**config.mk**
```make
export PLATFORM = asap7
export DESIGN_NAME = muldiv_sequencer
export DESIGN_NICKNAME = d
export VERILOG_FILES = /design/src/rtl/muldiv_sequencer.sv
export SDC_FILE = /design/constraint.sdc
export NUM_CORES = 1
export LEC_CHECK = 0
export BUFFER_PORTS_ARGS = -buffer_cell BUFx2_ASAP7_75t_R
export CORE_MARGIN = 2
export CORE_UTILIZATION = 30
export CORNER = BC
export DETAILED_ROUTE_END_ITERATION = 12
export PLACE_DENSITY_LB_ADDON = 0.05
export SYNTH_ARGS = -nofsm -noshare
export SYNTH_HDL_FRONTEND = slang
export SYNTH_SLANG_ARGS = --single-unit
```
**constraint.sdc**
```tcl
# times in ps, capacitances in fF
create_clock -name clock -period 440 [get_ports clock]
set_input_delay 88 -clock clock [delete_from_list [all_inputs] [get_ports clock]]
set_output_delay 88 -clock clock [all_outputs]
set_load 0.5 [all_outputs]
```
**src/rtl/muldiv_sequencer.sv**
```systemverilog
// Iterative HI/LO multiply/divide sequencer: shift-add multiply, restoring divide, mthi/mtlo, flush.
// Optional macro MULDIV_FAST_MUL_EN replaces the 32-cycle multiply with a single-cycle 32x32 product.
module muldiv_sequencer (
    input  logic        clock,
    input  logic        reset,
    input  logic        mul_start,
    input  logic        div_start,
    input  logic        op_signed,
    input  logic [31:0] operand_a,
    input  logic [31:0] operand_b,
    input  logic        mthi,
    input  logic        mtlo,
    input  logic        hilo_read,
    input  logic        flush,
    output logic [31:0] hi,
    output logic [31:0] lo,
    output logic        busy,
    output logic        stall,
    output logic        done,
    output logic        div_by_zero
);

    typedef enum logic [1:0] {
        IDLE   = 2'd0,
        RUN    = 2'd1,
        FINISH = 2'd2
    } state_t;

    state_t      state_r;
    state_t      state_s;
    logic [4:0]  count_r;
    logic [63:0] acc_r;       // multiply: {partial product, multiplier}; divide: {remainder, quotient}
    logic [31:0] opnd_r;      // multiplicand or divisor magnitude
    logic        op_div_r;
    logic        neg_q_r;
    logic        neg_r_r;
    logic        dbz_r;

    logic        start_mul_s;
    logic        start_div_s;
    logic        dbz_s;
    logic        step_s;
    logic        finish_s;
    logic        write_hi_s;
    logic        write_lo_s;

    logic        a_neg_s;
    logic        b_neg_s;
    logic [31:0] a_mag_s;
    logic [31:0] b_mag_s;
    logic [32:0] sum_s;
    logic [63:0] mul_step_s;
    logic [32:0] shifted_s;
    logic [32:0] trial_s;
    logic [63:0] div_step_s;
    logic [63:0] prod_s;
    logic [31:0] quo_s;
    logic [31:0] rem_s;
    logic [31:0] res_hi_s;
    logic [31:0] res_lo_s;

    assign busy  = (state_r != IDLE);
    assign stall = busy & (hilo_read | mul_start | div_start | mthi | mtlo);

    // Operand sign and magnitude for signed operations.
    always_comb begin
        a_neg_s = op_signed & operand_a[31];
        b_neg_s = op_signed & operand_b[31];
        if (a_neg_s) begin
            a_mag_s = 32'd0 - operand_a;
        end else begin
            a_mag_s = operand_a;
        end
        if (b_neg_s) begin
            b_mag_s = 32'd0 - operand_b;
        end else begin
            b_mag_s = operand_b;
        end
    end

    // One shift-add multiply iteration and one restoring-divide iteration.
    always_comb begin
        sum_s     = {1'b0, acc_r[63:32]} + {1'b0, opnd_r};
        shifted_s = {acc_r[63:32], acc_r[31]};
        trial_s   = shifted_s - {1'b0, opnd_r};
        if (acc_r[0]) begin
            mul_step_s = {sum_s, acc_r[31:1]};
        end else begin
            mul_step_s = {1'b0, acc_r[63:1]};
        end
        if (!trial_s[32]) begin
            div_step_s = {trial_s[31:0], acc_r[30:0], 1'b1};
        end else begin
            div_step_s = {shifted_s[31:0], acc_r[30:0], 1'b0};
        end
    end

    // Next-state and control strobes; flush aborts everything.
    always_comb begin
        state_s     = state_r;
        start_mul_s = 1'b0;
        start_div_s = 1'b0;
        dbz_s       = 1'b0;
        step_s      = 1'b0;
        finish_s    = 1'b0;
        write_hi_s  = 1'b0;
        write_lo_s  = 1'b0;
        if (flush) begin
            state_s = IDLE;
        end else begin
            case (state_r)
                IDLE: begin
                    if (mul_start) begin
                        start_mul_s = 1'b1;
`ifdef MULDIV_FAST_MUL_EN
                        state_s     = FINISH;
`else
                        state_s     = RUN;
`endif
                    end else if (div_start) begin
                        start_div_s = 1'b1;
                        if (operand_b == 32'd0) begin
                            dbz_s   = 1'b1;
                            state_s = FINISH;
                        end else begin
                            state_s = RUN;
                        end
                    end else begin
                        write_hi_s = mthi;
                        write_lo_s = mtlo;
                    end
                end
                RUN: begin
                    step_s = 1'b1;
                    if (count_r == 5'd0) begin
                        state_s = FINISH;
                    end else begin
                        state_s = RUN;
                    end
                end
                FINISH: begin
                    finish_s = 1'b1;
                    state_s  = IDLE;
                end
                default: begin
                    state_s = IDLE;
                end
            endcase
        end
    end

    // Final sign correction of the magnitude result.
    always_comb begin
        prod_s = 64'd0 - acc_r;
        quo_s  = 32'd0 - acc_r[31:0];
        rem_s  = 32'd0 - acc_r[63:32];
        if (dbz_r) begin
            res_hi_s = acc_r[63:32];
            res_lo_s = acc_r[31:0];
        end else if (op_div_r) begin
            res_hi_s = neg_r_r ? rem_s : acc_r[63:32];
            res_lo_s = neg_q_r ? quo_s : acc_r[31:0];
        end else begin
            res_hi_s = neg_q_r ? prod_s[63:32] : acc_r[63:32];
            res_lo_s = neg_q_r ? prod_s[31:0]  : acc_r[31:0];
        end
    end

    // FSM state register.
    always_ff @(posedge clock) begin
        if (reset) begin
            state_r <= IDLE;
        end else begin
            state_r <= state_s;
        end
    end

    // Operand latch, iteration counter and arithmetic accumulator.
    always_ff @(posedge clock) begin
        if (reset) begin
            count_r  <= 5'd0;
            acc_r    <= 64'd0;
            opnd_r   <= 32'd0;
            op_div_r <= 1'b0;
            neg_q_r  <= 1'b0;
            neg_r_r  <= 1'b0;
            dbz_r    <= 1'b0;
        end else if (start_mul_s) begin
            count_r  <= 5'd31;
`ifdef MULDIV_FAST_MUL_EN
            acc_r    <= {32'd0, a_mag_s} * {32'd0, b_mag_s};
`else
            acc_r    <= {32'd0, b_mag_s};
`endif
            opnd_r   <= a_mag_s;
            op_div_r <= 1'b0;
            neg_q_r  <= a_neg_s ^ b_neg_s;
            neg_r_r  <= 1'b0;
            dbz_r    <= 1'b0;
        end else if (start_div_s) begin
            count_r  <= 5'd31;
            opnd_r   <= b_mag_s;
            op_div_r <= 1'b1;
            dbz_r    <= dbz_s;
            if (dbz_s) begin
                acc_r   <= {operand_a, 32'hFFFF_FFFF};
                neg_q_r <= 1'b0;
                neg_r_r <= 1'b0;
            end else begin
                acc_r   <= {32'd0, a_mag_s};
                neg_q_r <= a_neg_s ^ b_neg_s;
                neg_r_r <= a_neg_s;
            end
        end else if (step_s) begin
            acc_r   <= op_div_r ? div_step_s : mul_step_s;
            count_r <= (count_r == 5'd0) ? 5'd0 : count_r - 5'd1;
        end
    end

    // HI/LO architectural registers and the registered completion pulses.
    always_ff @(posedge clock) begin
        if (reset) begin
            hi          <= 32'd0;
            lo          <= 32'd0;
            done        <= 1'b0;
            div_by_zero <= 1'b0;
        end else begin
            if (finish_s) begin
                hi <= res_hi_s;
                lo <= res_lo_s;
            end else begin
                if (write_hi_s) begin
                    hi <= operand_a;
                end
                if (write_lo_s) begin
                    lo <= operand_a;
                end
            end
            done        <= finish_s;
            div_by_zero <= finish_s & dbz_r;
        end
    end

endmodule
```
==> reports/metrics.yaml <==
placed_design:
  hpwl_microns: 9010
  numPortBuffers: 140
  place_congestion: 0.624
clock_tree:
  path_clk_slew_ps: 13
  clkLatencyLatePin_ps: 67
  postCtsHoldBufs: 0
  postCtsSetupBuffers: 0
  max-clock-path-buffers: 2
  clockRootBuffer: "BUFx8"
  cts_resized: 0
  tritoncts: "built"
  cts_buffers: 17
  cts_sinks: 173
  h-tree-depth: 4
flow_run:
  drv_cap: 0
setup_path:
  cpMaxStageDelayCell: "DFFHQNx1"
  crit-reg2reg-launch: "opnd_r[0]"
  cp.required_ps: 498
  reg2reg_depth: 13
  cp.arrival_ps: 444
  max_stage_delay_ps: 54
  r2r_end: "acc_r[41]"
  worstPathCellList: "INVx1 > AND2x2 > FAx1 > MAJx2 > OA211x2 > OA21x2 > AOI211x1 > OAI21x1 > XOR2x2 > BUFx6f > OR3x1 > AO31x2 > OA211x2"
  critPathMaxFanout: 43
  crit_top_cell: "OA211x2"
  critPathKind: "reg2reg"
  startpoint_type: "register"
  worst-r2r-setup-slack_ps: 54
  cp-end-kind: "register"
pwr:
  p_per_area_nw_per_um2: 9290
  leakage_uw: 0.214
  peakVddDrop_mv: 3.90
  power_uw: 2800
global_route:
  grt_max_degree: 88
  overflow: 0
  gr-usage-all-layers_pct: 11.4
  grt_pass1_wl_microns: 15700
  grt_pass1_vias: 20900
sta:
  slew_viol_final: 0
  hold_viol: 0
  setup_tns_ps: 0
  min_period_ps: 386
  slew_headroom_pct: 50.4
  timing.final.crit_share_pct: 87.6
  fin_worst_skew_ps: 8.35
  rsz0062_at_grt: "false"
  setup_viol: 0
  max_freq_mhz: 2590
  worst_pin_slew_ps: 159
logic_synthesis:
  yosysTopAreaCellShare_pct: 18.1
  yosysWarnings: 1
  synth_area_sq_um: 279
  ys.flop_type: "DFFHQNx1"
  synth_largest_area_cell: "DFFHQNx1"
  async_flop_share_pct: 0
  synth_nets: 2453
  synth-seq-cells: 173
  synthTopCellsByArea: "DFFHQNx1, XNOR2x2, OA21x2"
  synthCells: 2378
  ys_types: 41
  synth_area_per_cell_sq_um: 0.117
  synth-seq-area-share_pct: 18.1
layout:
  synthToLayoutAreaGrowth_pct: 8.03
  num_antenna_cells: 0
  final_nets: 2523
  drive_gt1_share_pct: 43.7
hold_path:
  worstHoldEndpoint: "lo[24]"
  hold_start: "reset"
  min_path_cells: 2
  worst_hold_path_type: "in2reg"
routing:
  via_count: 25000
  ant_nets: 0
  drtPass1Iterations: 5
  wl_m4_microns: 918
  wl_m2_microns: 4750
  drc: 0
  post_drt_wl_per_cell_microns: 4.29
  vias_per_cell: 9.12
  wl_microns: 11800
  route.m3.wl_microns: 5710
  drt-initial-drc-count: 692
floorplan:
  rows: 112
  dieArea_sq_um: 1190
  die_height_microns: 34.5
  core_sq_um: 919
  ioPinCount: 141
  floorplan.initialDensity_pct: 30.3
  die_w_microns: 34.5
run_status:
  status: "finished, final reports clean"
-- worst max-delay path by stage --
stage	from	endpoint	slack (ps)	depth (start not counted)
5_1_grt	opnd_r[0]	acc_r[41]	39	13
3_5_place_dp	operand_b[0]	acc_r[41]	21	11
6_report	opnd_r[0]	acc_r[41]	54	13
4_1_cts	opnd_r[0]	acc_r[41]	55	13
3_3_place_gp	operand_b[3]	acc_r[46]	21	11
2_1_floorplan	operand_a[0]	acc_r[31]	59	11
-- layer usage --
| metal | vias to the layer above | track usage, % | part of all wire, % |
|---|---|---|---|
| M7 | - | 0 | 0 |
| M6 | 0 | 0 | 0.025 |
| M5 | 3 | 2.67 | 3.4 |
| M4 | 209 | 3.10 | 7.8 |
| M3 | 1624 | 23.4 | 48 |
| M2 | 14500 | 25.9 | 40 |
| M1 | 8677 | - | - |
-- report_power, final --
group          internal (uW)  switching (uW)  total [uW]
logic                    630             679        1310
clock network            439             331         770
registers                650            71.4         722
-- sequential cells by signal (all words and copies together) (netlist names), 2 cells and up --
signal	flops
acc_r	64
hi	32
lo	32
opnd_r	32
count_r	5
state_r	2
-- synth_stat cells (52+ instances only) --
master and instances:
AND3x1 107, OR3x1 110, OA211x2 60, XNOR2x2 178, INVx1 161, OA21x2 181, NOR2x1 134, AO22x1 52
OAI21x1 66, XOR2x2 55, NAND2x1 73, BUFx2 201, AO221x1 64, AND2x2 182, AO21x1 202, DFFHQNx1 173
-- cell type report --
cell class / instances / area, sq um
well taps: 281 / 8.19
inverters: 161 / 7.06
multi-input cells: 1839 / 206
clock buffers: 21 / 6.33
fillers: 4601 / 618
repair buffers: 256 / 20.9
flip-flops and latches: 173 / 50.4
clock inverters: 11 / 2.08
-- critical path, delay by kind of cell (launching register included) --
family | cells | cell delay [ps]
xor+xnor | 1 | 28
compound gates | 6 | 123
simple gates | 2 | 56
flops | 1 | 54
fa+ha+maj | 2 | 49
buf+inv | 2 | 37
-- layout by cell type, fill, tap and decap left out, types with 10 or more instances in the layout --
cell type,count
AOI21x1,24
AO221x1,64
OA22x2,20
XNOR2x2,178
OR2x2,45
MAJx2,33
INVx1,160
OR4x1,20
AND3x1,107
AND2x2,182
OAI22x1,35
BUFx16f,16
AOI211x1,33
DFFHQNx1,173
OA211x2,60
OR3x1,109
OA21x2,181
OA31x2,10
AO32x1,43
AND4x1,50
AO21x1,202
AO22x1,52
XOR2x2,55
NAND2x1,73
NOR2x1,134
BUFx3,108
AND5x1,15
OAI21x1,66
BUFx2,140
-- logic make-up after synthesis --
logic type	count (synthesis)	share of synthesized area, %
compound gates	819	34.5
simple gates	752	24.3
buf+inv	366	7.96
xor+xnor	233	13.4
flops	173	18.1
fa+ha+maj	35	1.70
-- stage by stage --
stage          hold WS (ps)  instances  cell area [sq um]  util, %  worst slack (ps)
3_3_place_gp           51.0       2709                293     31.8              21.2
5_1_grt                45.6       2742                301     32.8              38.9
6_report               50.2       2742                301     32.8              54.4
3_5_place_dp           51.5       2709                293     31.8              21.1
2_1_floorplan          45.7       2378                279        -              59.2
4_1_cts                43.3       2741                301     32.8              54.9
No activity file was read; power rests on OpenSTA's default activity.
